--- src/rtl/ploc_pkg.sv ---
// Shared types and constants for the parking-lot occupancy counter.
// Sensor codes are {a,b}: a = outer sensor, b = inner sensor.
package ploc_pkg;

   typedef enum logic [2:0] {
      IDLE,
      A_ONLY,
      AB_IN,
      B_IN,
      B_ONLY,
      AB_OUT,
      A_OUT,
      FAULT
   } gate_state_e;

   localparam logic [1:0] S_NONE = 2'b00;
   localparam logic [1:0] S_A    = 2'b10;
   localparam logic [1:0] S_B    = 2'b01;
   localparam logic [1:0] S_AB   = 2'b11;

   function automatic int clog2(input int value);
      int r;
      r = 0;
      while ((1 << r) < value) r++;
      return r;
   endfunction

endpackage

--- src/rtl/ploc_gate_fsm.sv ---
// One gate: two-flop synchroniser, debounce filter and direction decoder.
// Emits registered one-cycle pulses only for complete, legal passages.
module ploc_gate_fsm
   import ploc_pkg::*;
#(
   parameter int DEB_CYCLES = 4
) (
   input  logic clk,
   input  logic reset,
   input  logic sens_a,
   input  logic sens_b,
   output logic enter_evt,
   output logic exit_evt,
   output logic gate_err
);

   localparam int CW = clog2(DEB_CYCLES + 1);
   localparam logic [CW-1:0] DEB_N = CW'(DEB_CYCLES);

   logic [1:0]    sync1, sync2, filt, cand;
   logic [CW-1:0] cnt, run;
   gate_state_e   state, state_nxt;
   logic          enter_nxt, exit_nxt, err_nxt;

   always_ff @(posedge clk) begin
      if (reset) begin
         sync1 <= S_NONE;
         sync2 <= S_NONE;
      end else begin
         sync1 <= {sens_a, sens_b};
         sync2 <= sync1;
      end
   end

   // run = length of the current streak of an unchanged value that differs from filt
   always_comb run = (sync2 == cand && cnt != '0) ? cnt + CW'(1) : CW'(1);

   always_ff @(posedge clk) begin
      if (reset) begin
         filt <= S_NONE;
         cand <= S_NONE;
         cnt  <= '0;
      end else begin
         cand <= sync2;
         if (sync2 == filt) begin
            cnt <= '0;
         end else if (run >= DEB_N) begin
            filt <= sync2;
            cnt  <= '0;
         end else begin
            cnt <= run;
         end
      end
   end

   always_comb begin
      state_nxt = state;
      case (state)
         IDLE:   if (filt == S_A)         state_nxt = A_ONLY;
                 else if (filt == S_B)    state_nxt = B_ONLY;
                 else if (filt == S_AB)   state_nxt = FAULT;
         A_ONLY: if (filt == S_AB)        state_nxt = AB_IN;
                 else if (filt == S_NONE) state_nxt = IDLE;
                 else if (filt == S_B)    state_nxt = FAULT;
         AB_IN:  if (filt == S_B)         state_nxt = B_IN;
                 else if (filt == S_A)    state_nxt = A_ONLY;
                 else if (filt == S_NONE) state_nxt = FAULT;
         B_IN:   if (filt == S_NONE)      state_nxt = IDLE;
                 else if (filt == S_AB)   state_nxt = AB_IN;
                 else if (filt == S_A)    state_nxt = FAULT;
         B_ONLY: if (filt == S_AB)        state_nxt = AB_OUT;
                 else if (filt == S_NONE) state_nxt = IDLE;
                 else if (filt == S_A)    state_nxt = FAULT;
         AB_OUT: if (filt == S_A)         state_nxt = A_OUT;
                 else if (filt == S_B)    state_nxt = B_ONLY;
                 else if (filt == S_NONE) state_nxt = FAULT;
         A_OUT:  if (filt == S_NONE)      state_nxt = IDLE;
                 else if (filt == S_AB)   state_nxt = AB_OUT;
                 else if (filt == S_B)    state_nxt = FAULT;
         FAULT:  if (filt == S_NONE)      state_nxt = IDLE;
         default: state_nxt = IDLE;
      endcase
      enter_nxt = (state == B_IN)  && (filt == S_NONE);
      exit_nxt  = (state == A_OUT) && (filt == S_NONE);
      err_nxt   = (state_nxt == FAULT) && (state != FAULT);
   end

   always_ff @(posedge clk) begin
      if (reset) begin
         state     <= IDLE;
         enter_evt <= 1'b0;
         exit_evt  <= 1'b0;
         gate_err  <= 1'b0;
      end else begin
         state     <= state_nxt;
         enter_evt <= enter_nxt;
         exit_evt  <= exit_nxt;
         gate_err  <= err_nxt;
      end
   end

endmodule

--- src/rtl/ploc_multi_gate_counter.sv ---
// Parking-lot occupancy counter: per-gate decoders feeding a shared
// saturating occupancy accumulator with manual load and an error tally.
module ploc_multi_gate_counter
   import ploc_pkg::*;
#(
   parameter int NUM_GATES  = 2,
   parameter int COUNT_W    = 8,
   parameter int CAPACITY   = 200,
   parameter int DEB_CYCLES = 4
) (
   input  logic                 clk,
   input  logic                 reset,
   input  logic [NUM_GATES-1:0] sens_a,
   input  logic [NUM_GATES-1:0] sens_b,
   input  logic                 load,
   input  logic [COUNT_W-1:0]   load_val,
   output logic [COUNT_W-1:0]   occupancy,
   output logic                 full,
   output logic                 empty,
   output logic [NUM_GATES-1:0] enter_evt,
   output logic [NUM_GATES-1:0] exit_evt,
   output logic [NUM_GATES-1:0] gate_err,
   output logic                 reject,
   output logic [COUNT_W-1:0]   err_count
);

   localparam int NW = clog2(NUM_GATES + 1) + 1;
   localparam int SW = COUNT_W + NW;
   localparam logic [COUNT_W-1:0]   CAP   = COUNT_W'(CAPACITY);
   localparam logic signed [SW-1:0] CAP_S = SW'(CAPACITY);

   for (genvar g = 0; g < NUM_GATES; g++) begin : gen_gate
      ploc_gate_fsm #(.DEB_CYCLES(DEB_CYCLES)) u_gate (
         .clk       (clk),
         .reset     (reset),
         .sens_a    (sens_a[g]),
         .sens_b    (sens_b[g]),
         .enter_evt (enter_evt[g]),
         .exit_evt  (exit_evt[g]),
         .gate_err  (gate_err[g])
      );
   end

   logic [NW-1:0]          n_in, n_out, n_err;
   logic signed [NW-1:0]   net;
   logic signed [SW-1:0]   sum;
   logic [SW-1:0]          err_sum;
   logic [COUNT_W-1:0]     load_c;

   always_comb begin
      n_in  = '0;
      n_out = '0;
      n_err = '0;
      for (int g = 0; g < NUM_GATES; g++) begin
         n_in  = n_in  + NW'(enter_evt[g]);
         n_out = n_out + NW'(exit_evt[g]);
         n_err = n_err + NW'(gate_err[g]);
      end
   end

   // Enters and exits cancel first, so only the true net can be clamped.
   assign net     = $signed(n_in) - $signed(n_out);
   assign sum     = $signed({{NW{1'b0}}, occupancy}) + SW'(net);
   assign err_sum = {{NW{1'b0}}, err_count} + SW'(n_err);
   assign load_c  = (load_val > CAP) ? CAP : load_val;

   always_ff @(posedge clk) begin
      if (reset) begin
         occupancy <= '0;
         err_count <= '0;
         reject    <= 1'b0;
      end else begin
         reject <= 1'b0;
         if (load) begin
            occupancy <= load_c;
         end else if (sum[SW-1]) begin
            occupancy <= '0;
            reject    <= 1'b1;
         end else if (sum > CAP_S) begin
            occupancy <= CAP;
            reject    <= 1'b1;
         end else begin
            occupancy <= sum[COUNT_W-1:0];
         end
         if (err_sum[SW-1:COUNT_W] != '0) err_count <= '1;
         else                             err_count <= err_sum[COUNT_W-1:0];
      end
   end

   assign full  = (occupancy == CAP);
   assign empty = (occupancy == '0);

endmodule
--- config.mk ---
export PLATFORM = ihp-sg13g2
export DESIGN_NAME = ploc_multi_gate_counter
export DESIGN_NICKNAME = d
export VERILOG_FILES = /design/src/rtl/ploc_pkg.sv /design/src/rtl/ploc_gate_fsm.sv /design/src/rtl/ploc_multi_gate_counter.sv
export SDC_FILE = /design/constraint.sdc
export NUM_CORES = 1
export LEC_CHECK = 0
export BUFFER_PORTS_ARGS = -buffer_cell sg13g2_buf_2
export CORE_ASPECT_RATIO = 0.75
export CORE_UTILIZATION = 55
export CTS_CLUSTER_DIAMETER = 40
export DETAILED_ROUTE_END_ITERATION = 7
export GPL_ROUTABILITY_DRIVEN = 1
export HOLD_SLACK_MARGIN = 0.02
export PLACE_DENSITY = 0.77
export SLEW_MARGIN = 10
export SYNTH_ARGS = -nofsm -noshare
export SYNTH_HDL_FRONTEND = slang
export SYNTH_SLANG_ARGS = --single-unit
--- constraint.sdc ---
create_clock -name clk -period 2.2 [get_ports clk]
set_clock_uncertainty 0.2 [all_clocks]
set_input_delay 0 -clock clk [delete_from_list [all_inputs] [get_ports clk]]
set_output_delay 0 -clock clk [all_outputs]
set_load 0.1 [all_outputs]
==> impl_metrics.ini, run 1 <==
[power_and_ir_drop]
p_clk_share_pct = 19.1
p_comb_share_pct = 11.3
intPower_uw = 1520
p_leak_uw = 0.210
swShare_pct = 18.4
irDropWorstVdd_v = 0.00463
power_switching_uw = 344
power_density_mw_per_mm2 = 268
p_seq_share_pct = 69.6

[min_path]
min_from = gen_gate[0].u_gate.state[0]
hold_class = reg -> reg
hold_depth = 1
min_to = gen_gate[0].u_gate.exit_evt

[detailed_routing]
dr.pass1.iters = 4
drcViolationCount = 0
ant_nets = 0
drt-total-wl_um = 9830
wl_per_cell_um = 19.0
drt_iter0_drc = 145
vias_per_cell = 5.61
vias = 2899

[floorplan]
fp.coreArea_mm2 = 0.00974
die_w_um = 153
die_area_mm2 = 0.0188
die_h_um = 123
tap_cells = 0
num_io_pins = 40
initial_core_util_pct = 58.6
num_rows = 22

[logic_synthesis]
synth.distinct_cells = 31
syn_area_mm2 = 0.00570
ys.warnings.count = 1
seq_area_frac_synth_pct = 43.8
synthCells = 390
syn_area_per_cell_um2 = 14.6
ys_ff_latch = 51
synth_ff_type = dfrbpq_1

[worst_setup_path]
rr_worst_depth = 9
end_kind = register
crit_arrival_ns = 1.92
cpPeakStageDelay_ns = 0.37
worstPathMaxFanout = 8
path_common_cell = o21ai_1
cp_slowest_cell = dlygate4sd3_1
path_cells = buf_1 -> o21ai_1 -> and4_2 -> o21ai_1 -> nor2_1 -> nor3_1 -> o21ai_1 -> o21ai_1 -> dlygate4sd3_1
r2r_setup_slack_ns = 0.19
required_ns = 2.11
critPathKind = reg -> reg
worstReg2RegEnd = occupancy[6]
r2r_start = gen_gate[0].u_gate.enter_evt
start_kind = register

[cells_and_area]
drive_gt1_share_pct = 10.4
final_nets = 529
insertedDiodeCount = 0
syn_to_final_growth_pct = 21.9

[timing]
finalSetupViolCount = 0
relSlewSlack_pct = 87.5
drv_fanout = 0
setup_tns_ns = 0
maxSlewViolCount = 0
rsz0062_at_grt = no
whs_ns = 0.0501
hold_viol = 0
period_minus_slack_ns = 2.01
min_period_over_period_pct = 91.3
tightest_slew_ns = 0.314
layout_setup_ws_ns = 0.190
fmax_ghz = 0.498

[cts]
clock_path_buffers = 2
cts.sinks = 51
post-cts-setup-buffer-count = 0
root_buffer = buf_4
clk_latency_ns = 0.23
tritoncts = built
cts_made_buffers = 9
clk_pin_slew_worst_paths_ns = 0.05
cts_max_level = 3

[placement]
portBuffers = 39
place.gp.congestion = 0.518
dpl.hpwl_um = 7470
dp_slack_ns = 0.325

[global_route]
antenna_found_initial = 0
grt_max_degree = 9
grt_pass1_vias = 2966
globalRouteTotalUtil_pct = 7.38
overflow = 0
use_metal4_pct = 0
gr-usage-metal3_pct = 11.2
gr-usage-metal2_pct = 19.3
grt_busiest_layer = Metal2
grt_pass1_wl_um = 16800

[run_status]
status = complete, no violations

[run]
cap_violations = 0
-- per-stage QoR --
| stage | power (uW) | std cells | cell area [um^2] | util [%] |
|---|---|---|---|---|
| 2_1_floorplan | 1450 | 441 | 6070 | - |
| 3_3_place_gp | 1490 | 476 | 6350 | 65.2 |
| 3_5_place_dp | 1500 | 476 | 6350 | 65.2 |
| 4_1_cts | 1880 | 517 | 6950 | 71.3 |
| 5_1_grt | 1930 | 517 | 6950 | 71.4 |
| 6_report | 1870 | 517 | 6950 | 71.4 |
-- critical path, delay by kind of cell, from the launching register on --
| kind | cells | cell delay [ns] |
|---|---|---|
| AND/OR/NAND/NOR | 3 | 0.35 |
| AO/OA/AOI/OAI | 4 | 0.58 |
| flip-flops | 1 | 0.21 |
| buffers and inverters | 2 | 0.54 |
-- worst max path at each step --
| stage | start | endpoint | cells after the start |
|---|---|---|---|
| after floorplan | occupancy[0] | occupancy[3] | 8 |
| after global placement | gen_gate[0].u_gate.enter_evt | occupancy[1] | 8 |
| after detailed placement | gen_gate[0].u_gate.enter_evt | occupancy[1] | 8 |
| after CTS | gen_gate[0].u_gate.enter_evt | occupancy[6] | 9 |
| after global routing | gen_gate[0].u_gate.enter_evt | occupancy[6] | 9 |
| final | gen_gate[0].u_gate.enter_evt | occupancy[6] | 9 |
-- cell families after synthesis --
family	Yosys count	synth area share, %
buf+inv	45	6.17
compound gates	96	16.7
other cells	2	0.255
mux	1	0.318
flops	51	43.8
xor+xnor	31	7.89
simple gates	164	24.8
-- per-layer routing --
| layer | routed length (um) | up-vias |
|---|---|---|
| Metal5 | 0 | - |
| Metal2 | 5240 | 1272 |
| Metal4 | 267 | 0 |
| Metal1 | - | 1557 |
| Metal3 | 4320 | 70 |
-- area by class of cell --
cell class                 instances  area (um^2)
fill                             477         2790
tie                               53          385
sequential                        51         2500
timing repair buffer              92          985
inverter                          15         81.6
clock inverter                     5         27.2
clock buffer                       9          131
multi-input combinational        292         2840
-- cells in the final DEF, fill, tap and decap left out, drive strengths merged, types with 2 or more instances in the layout --
cell         netlist  layout
nor2              32      32
and2               7       7
a221oi             9       9
dlygate4sd3        0      27
nor2b             21      21
a22oi              5       5
nand2             42      42
and4               4       4
o21ai             40      40
xor2               7       7
nand3b             2       2
tiehi              1      51
or2                4       4
nand2b             9       9
xnor2             24      24
nor3              21      21
buf               30      74
nand3             14      14
dfrbpq            51      51
tielo              1       2
nor4               5       5
and3               2       2
a21oi             35      35
a21o               7       7
inv               15      20
-- synthesized netlist by cell type, drive strengths merged, types with 9 or more instances --
| library cell | n | share of area, % |
|---|---|---|
| a21oi | 35 | 5.6 |
| a221oi | 9 | 2.3 |
| buf | 30 | 4.7 |
| dfrbpq | 51 | 44 |
| inv | 15 | 1.4 |
| nand2 | 42 | 5.3 |
| nand2b | 9 | 1.4 |
| nand3 | 14 | 2.2 |
| nor2 | 32 | 4.1 |
| nor2b | 21 | 3.3 |
| nor3 | 21 | 3.5 |
| o21ai | 40 | 6.4 |
| xnor2 | 24 | 6.1 |
-- power by group through the flow --
stage | sequential (uW) | combinational, uW | clock (uW)
floorplan | 1340 | 112 | 0
global placement | 1320 | 177 | 0
detailed placement | 1320 | 180 | 0
CTS | 1300 | 208 | 371
global route | 1300 | 230 | 399
finish | 1300 | 211 | 356
-- flip-flops by register name (all words and copies together), names as in the netlist --
| name | flops |
|---|---|
| gen_gate.u_gate.gate_err | 2 |
| gen_gate.u_gate.sync2 | 4 |
| gen_gate.u_gate.cnt | 6 |
| gen_gate.u_gate.filt | 4 |
| gen_gate.u_gate.sync1 | 4 |
| gen_gate.u_gate.exit_evt | 2 |
| gen_gate.u_gate.cand | 4 |
| occupancy | 8 |
| err_count | 8 |
| gen_gate.u_gate.state | 6 |
| reject | 1 |
| gen_gate.u_gate.enter_evt | 2 |
-- repair_timing --
action / in CTS / in global routing
hold buffers: 27 / 0
resized for setup: 0 / 1
hold endpoints to repair: 33 / 0
setup endpoints to repair: 0 / 2
Note: power is estimated with default switching activity, not from simulation.
==> run 2: changes to the inputs <==
--- a/config.mk
+++ b/config.mk
@@ -5,14 +5,15 @@
 export SDC_FILE = /design/constraint.sdc
 export NUM_CORES = 1
 export LEC_CHECK = 0
-export BUFFER_PORTS_ARGS = -buffer_cell sg13g2_buf_2
 export CORE_ASPECT_RATIO = 0.75
 export CORE_UTILIZATION = 55
 export CTS_CLUSTER_DIAMETER = 40
 export DETAILED_ROUTE_END_ITERATION = 7
+export DONT_BUFFER_PORTS = 1
 export GPL_ROUTABILITY_DRIVEN = 1
 export HOLD_SLACK_MARGIN = 0.02
-export PLACE_DENSITY = 0.77
+export PLACE_DENSITY = 0.73
+export REMOVE_ABC_BUFFERS = 1
 export SLEW_MARGIN = 10
 export SYNTH_ARGS = -nofsm -noshare
 export SYNTH_HDL_FRONTEND = slang
==> impl_metrics.ini, run 2 (same netlist as run 1, synthesis figures left out) <==
[global_route]
grt_pass1_wl_um = 16200
grt_pass1_vias = 2814
grt_max_degree = 44
antenna_found_initial = 0
overflow = 0
globalRouteTotalUtil_pct = 7.30

[worst_setup_path]
r2r_start = gen_gate[0].u_gate.enter_evt
startpoint = gen_gate[0].u_gate.enter_evt
required_ns = 2.12
end_kind = register
critPathKind = reg -> reg
start_kind = register
worstPathMaxFanout = 7
crit_arrival_ns = 2.03

[detailed_routing]
top_layer_used = Metal4
drt_iter0_drc = 100
metal2Wirelength_um = 5340
ant_nets = 0
route.metal3.wl_um = 4570
wl_per_cell_um = 20.6
dr.pass1.iters = 4
vias_per_cell = 5.64
drcViolationCount = 0
route.metal4.wl_um = 344
vias = 2812
drt-total-wl_um = 10300

[timing]
tightest_slew_ns = 0.506
min_period_over_period_pct = 95.9
fmax_ghz = 0.474
maxSlewViolCount = 0
finalSetupViolCount = 0
hold_viol = 0
whs_ns = 0.0553
drv_fanout = 0
period_minus_slack_ns = 2.11
relSlewSlack_pct = 79.8

[placement]
portBuffers = 0
place_area_mm2 = 0.00605
dpl.hpwl_um = 7120
place.gp.congestion = 0.502

[cts]
cts_max_level = 3
cts_made_buffers = 9
cts.sinks = 51
tritoncts = built
root_buffer = buf_4
clock_path_buffers = 2
clk_pin_slew_worst_paths_ns = 0.05
clk_latency_ns = 0.23

[floorplan]
fp.coreArea_mm2 = 0.00974
die_area_mm2 = 0.0188
tap_cells = 0
die_w_um = 153
initial_core_util_pct = 58.6
die_h_um = 123
num_rows = 22
num_io_pins = 40

[min_path]
hold_class = in -> reg
min_from = load_val[5]

[cells_and_area]
final_nets = 511
final_cell_mix = dfrbpq_1 (51), tiehi (51), buf_1 (48), nand2_1 (42), o21ai_1 (40)
final_cell_area_mm2 = 0.00673
syn_to_final_growth_pct = 17.9
biggestRegsByFlops = err_count x8, occupancy x8
drive_gt1_share_pct = 3.21
insertedDiodeCount = 0

[run_status]
status = complete, no violations

[run]
cap_violations = 0

[power_and_ir_drop]
power_density_mw_per_mm2 = 275
p_leak_uw = 0.217
irDropWorstVdd_v = 0.00528
run 2: cell types whose count changed in the layout (fill, tap and decap cells not counted), sizes merged:
cell         change
buf             -15
dlygate4sd3      -3
run 2: per-stage QoR:
stage	total power, uW	cells	setup slack (ns)	utilization, %	TNS [ns]
CTS	1860	483	0.0156	67.8	0
global route	1920	499	-0.0309	69.1	-0.0309
global placement	1470	445	0.381	62.1	0
floorplan	1440	411	0.256	-	0
detailed placement	1470	445	0.341	62.1	0
finish	1850	499	0.0907	69.1	0
run 2: layout make-up:
cell class | count | area (um^2)
clock inverters | 5 | 27.2
fillers | 500 | 3010
clock buffers | 9 | 131
repair buffers | 74 | 758
inverters | 15 | 81.6
multi-input cells | 292 | 2840
tie cells | 53 | 385
flip-flops and latches | 51 | 2500
run 2: final timing paths:
kind / end / slack [ns] / cells after the start
worst min-delay path: occupancy[5] / 0.06 / 3
worst max-delay path: reject / 0.09 / 11
worst max register to register: reject / 0.09 / 11
worst min register to register: gen_gate[0].u_gate.sync2[1] / 0.06 / 1
run 2: timing repair:
| action | CTS | global route |
|---|---|---|
| endpoints found under the setup margin | 0 | 1 |
| hold endpoints to repair | 49 | 0 |
| hold buffers | 24 | 0 |
| setup buffers | 0 | 8 |
| gates resized for setup | 0 | 3 |
run 2: critical path: stages, from the launching register on:
cell	delay [ns]
dfrbpq_1	0.22
buf_2	0.12
o21ai_1	0.17
buf_1	0.12
buf_1	0.07
a21o_1	0.11
a21oi_1	0.10
nor4_1	0.17
o21ai_1	0.11
a21o_1	0.14
nor3_1	0.08
dlygate4sd3_1	0.38
run 2: power breakdown:
group	internal, uW	switching (uW)
logic	71.3	127
clock network	158	199
registers	1280	17.1
total	1510	343
run 2: per-layer routing:
layer,vias to the layer above,track usage (%)
Metal5,-,0
Metal4,0,0
Metal3,57,11.6
Metal2,1226,18.5
Metal1,1529,-
==> run 3: changes to the inputs <==
--- a/config.mk
+++ b/config.mk
@@ -12,7 +12,7 @@
 export DONT_BUFFER_PORTS = 1
 export GPL_ROUTABILITY_DRIVEN = 1
 export HOLD_SLACK_MARGIN = 0.02
-export PLACE_DENSITY = 0.73
+export PLACE_DENSITY_LB_ADDON = 0.05
 export REMOVE_ABC_BUFFERS = 1
 export SLEW_MARGIN = 10
 export SYNTH_ARGS = -nofsm -noshare
==> impl_metrics.ini, run 3 (same netlist as run 1, synthesis figures left out) <==
[run_status]
status = complete, no violations

[detailed_routing]
vias_per_cell = 5.72
drcViolationCount = 0
route.metal4.wl_um = 386
drt-total-wl_um = 10300
dr.pass1.iters = 5
metal2Wirelength_um = 5390
wl_per_cell_um = 20.7
route.metal3.wl_um = 4560
vias = 2853
drt_iter0_drc = 137
ant_nets = 0

[global_route]
overflow = 0
grt_pass1_vias = 2822
globalRouteTotalUtil_pct = 7.48
grt_max_degree = 44
grt_pass1_wl_um = 16800
antenna_found_initial = 0

[floorplan]
initial_core_util_pct = 58.6
die_w_um = 153
die_h_um = 123
die_area_mm2 = 0.0188
tap_cells = 0
fp.coreArea_mm2 = 0.00974
num_rows = 22
num_io_pins = 40

[cells_and_area]
drive_gt1_share_pct = 3.81
finish.utilization_pct = 69.3
seq_area_mm2 = 0.00250
multi_input_area_mm2 = 0.00284
syn_to_final_growth_pct = 18.4
final_nets = 511
fill_cells = 504
insertedDiodeCount = 0
biggestRegsByFlops = err_count x8, occupancy x8
final_cell_mix = dfrbpq_1 (51), tiehi (51), buf_1 (43), nand2_1 (42), o21ai_1 (40)

[cts]
cts.sinks = 51
cts_made_buffers = 9
clk_pin_slew_worst_paths_ns = 0.05
tritoncts = built
clk_latency_ns = 0.23
cts_max_level = 3
clock_path_buffers = 2
root_buffer = buf_4

[worst_setup_path]
worstPathMaxFanout = 6
crit_arrival_ns = 2.00
r2r_setup_slack_ns = 0.12
worstReg2RegEnd = reject
end_kind = register
critPathKind = reg -> reg
start_kind = register
r2r_start = gen_gate[0].u_gate.enter_evt
required_ns = 2.12
rr_worst_depth = 9

[placement]
dpl.hpwl_um = 7170
dp_slack_ns = 0.316
portBuffers = 0
place.gp.congestion = 0.504

[timing]
finalSetupViolCount = 0
relSlewSlack_pct = 80.3
hold_viol = 0
drv_fanout = 0
maxSlewViolCount = 0
min_period_over_period_pct = 94.7
fmax_ghz = 0.480
layout_setup_ws_ns = 0.116
period_minus_slack_ns = 2.08
tightest_slew_ns = 0.494

[power_and_ir_drop]
p_leak_uw = 0.214
irDropWorstVdd_v = 0.00312
power_density_mw_per_mm2 = 275

[min_path]
hold_class = reg -> reg
hold_depth = 1
min_to = gen_gate[1].u_gate.sync2[1]
min_from = gen_gate[1].u_gate.sync1[1]

[run]
cap_violations = 0
run 3: how the worst max path moves through the flow:
stage,startpoint,to,cells past startpoint,slack (ns)
floorplan,gen_gate[0].u_gate.enter_evt,occupancy[3],7,0.26
global placement,gen_gate[1].u_gate.enter_evt,occupancy[1],8,0.35
detailed placement,gen_gate[1].u_gate.enter_evt,occupancy[0],8,0.32
CTS,gen_gate[1].u_gate.enter_evt,reject,9,0.02
global route,gen_gate[0].u_gate.enter_evt,reject,9,-0.01
finish,gen_gate[0].u_gate.enter_evt,reject,9,0.12
run 3: layout make-up:
cell class / count / share of cell area (%)
Inverter: 15 / 1.21
Clock inverter: 5 / 0.403
Clock buffer: 9 / 1.94
Sequential cell: 51 / 37.0
Timing Repair Buffer: 74 / 11.6
Tie cell: 53 / 5.70
Multi-Input combinational cell: 292 / 42.2
run 3: timing repair:
action / in CTS / in global routing
setup buffers: 0 / 4
hold buffers: 26 / 0
hold endpoints to repair: 49 / 0
setup endpoints to repair: 0 / 1
resized for setup: 0 / 4
run 3: critical path, cell delays in order (launching register included):
cell,delay [ns]
dfrbpq_1,0.20
buf_1,0.13
o21ai_1,0.18
and4_2,0.24
o21ai_1,0.15
nor3_2,0.15
a221oi_1,0.09
a21o_1,0.16
nor3_1,0.08
dlygate4sd3_1,0.39
run 3: power by group:
part | internal [uW] | total (uW) | switching (uW)
Sequential | 1280 | 1300 | 17.5
Combinational | 72.6 | 199 | 127
Clock | 158 | 362 | 204
run 3: through the flow:
step / total power, uW / std cells / hold WS (ns) / cell area, um^2 / setup TNS (ns)
after floorplan: 1440 / 411 / -0.147 / 5800 / 0
after global placement: 1470 / 447 / -0.132 / 6070 / 0
after detailed placement: 1470 / 447 / -0.134 / 6070 / 0
after CTS: 1860 / 487 / 0.0580 / 6650 / 0
after global routing: 1930 / 499 / 0.0637 / 6750 / -0.0128
final: 1860 / 499 / 0.0651 / 6750 / 0
run 3: per-layer routing:
metal   part of all wire [%]  GRT usage (%)  vias to the layer above
Metal4                   3.7          0.121                        0
Metal2                    52           19.3                     1232
Metal3                    44           11.5                       90
Metal1                     -              -                     1531
Metal5                     0              0                        -
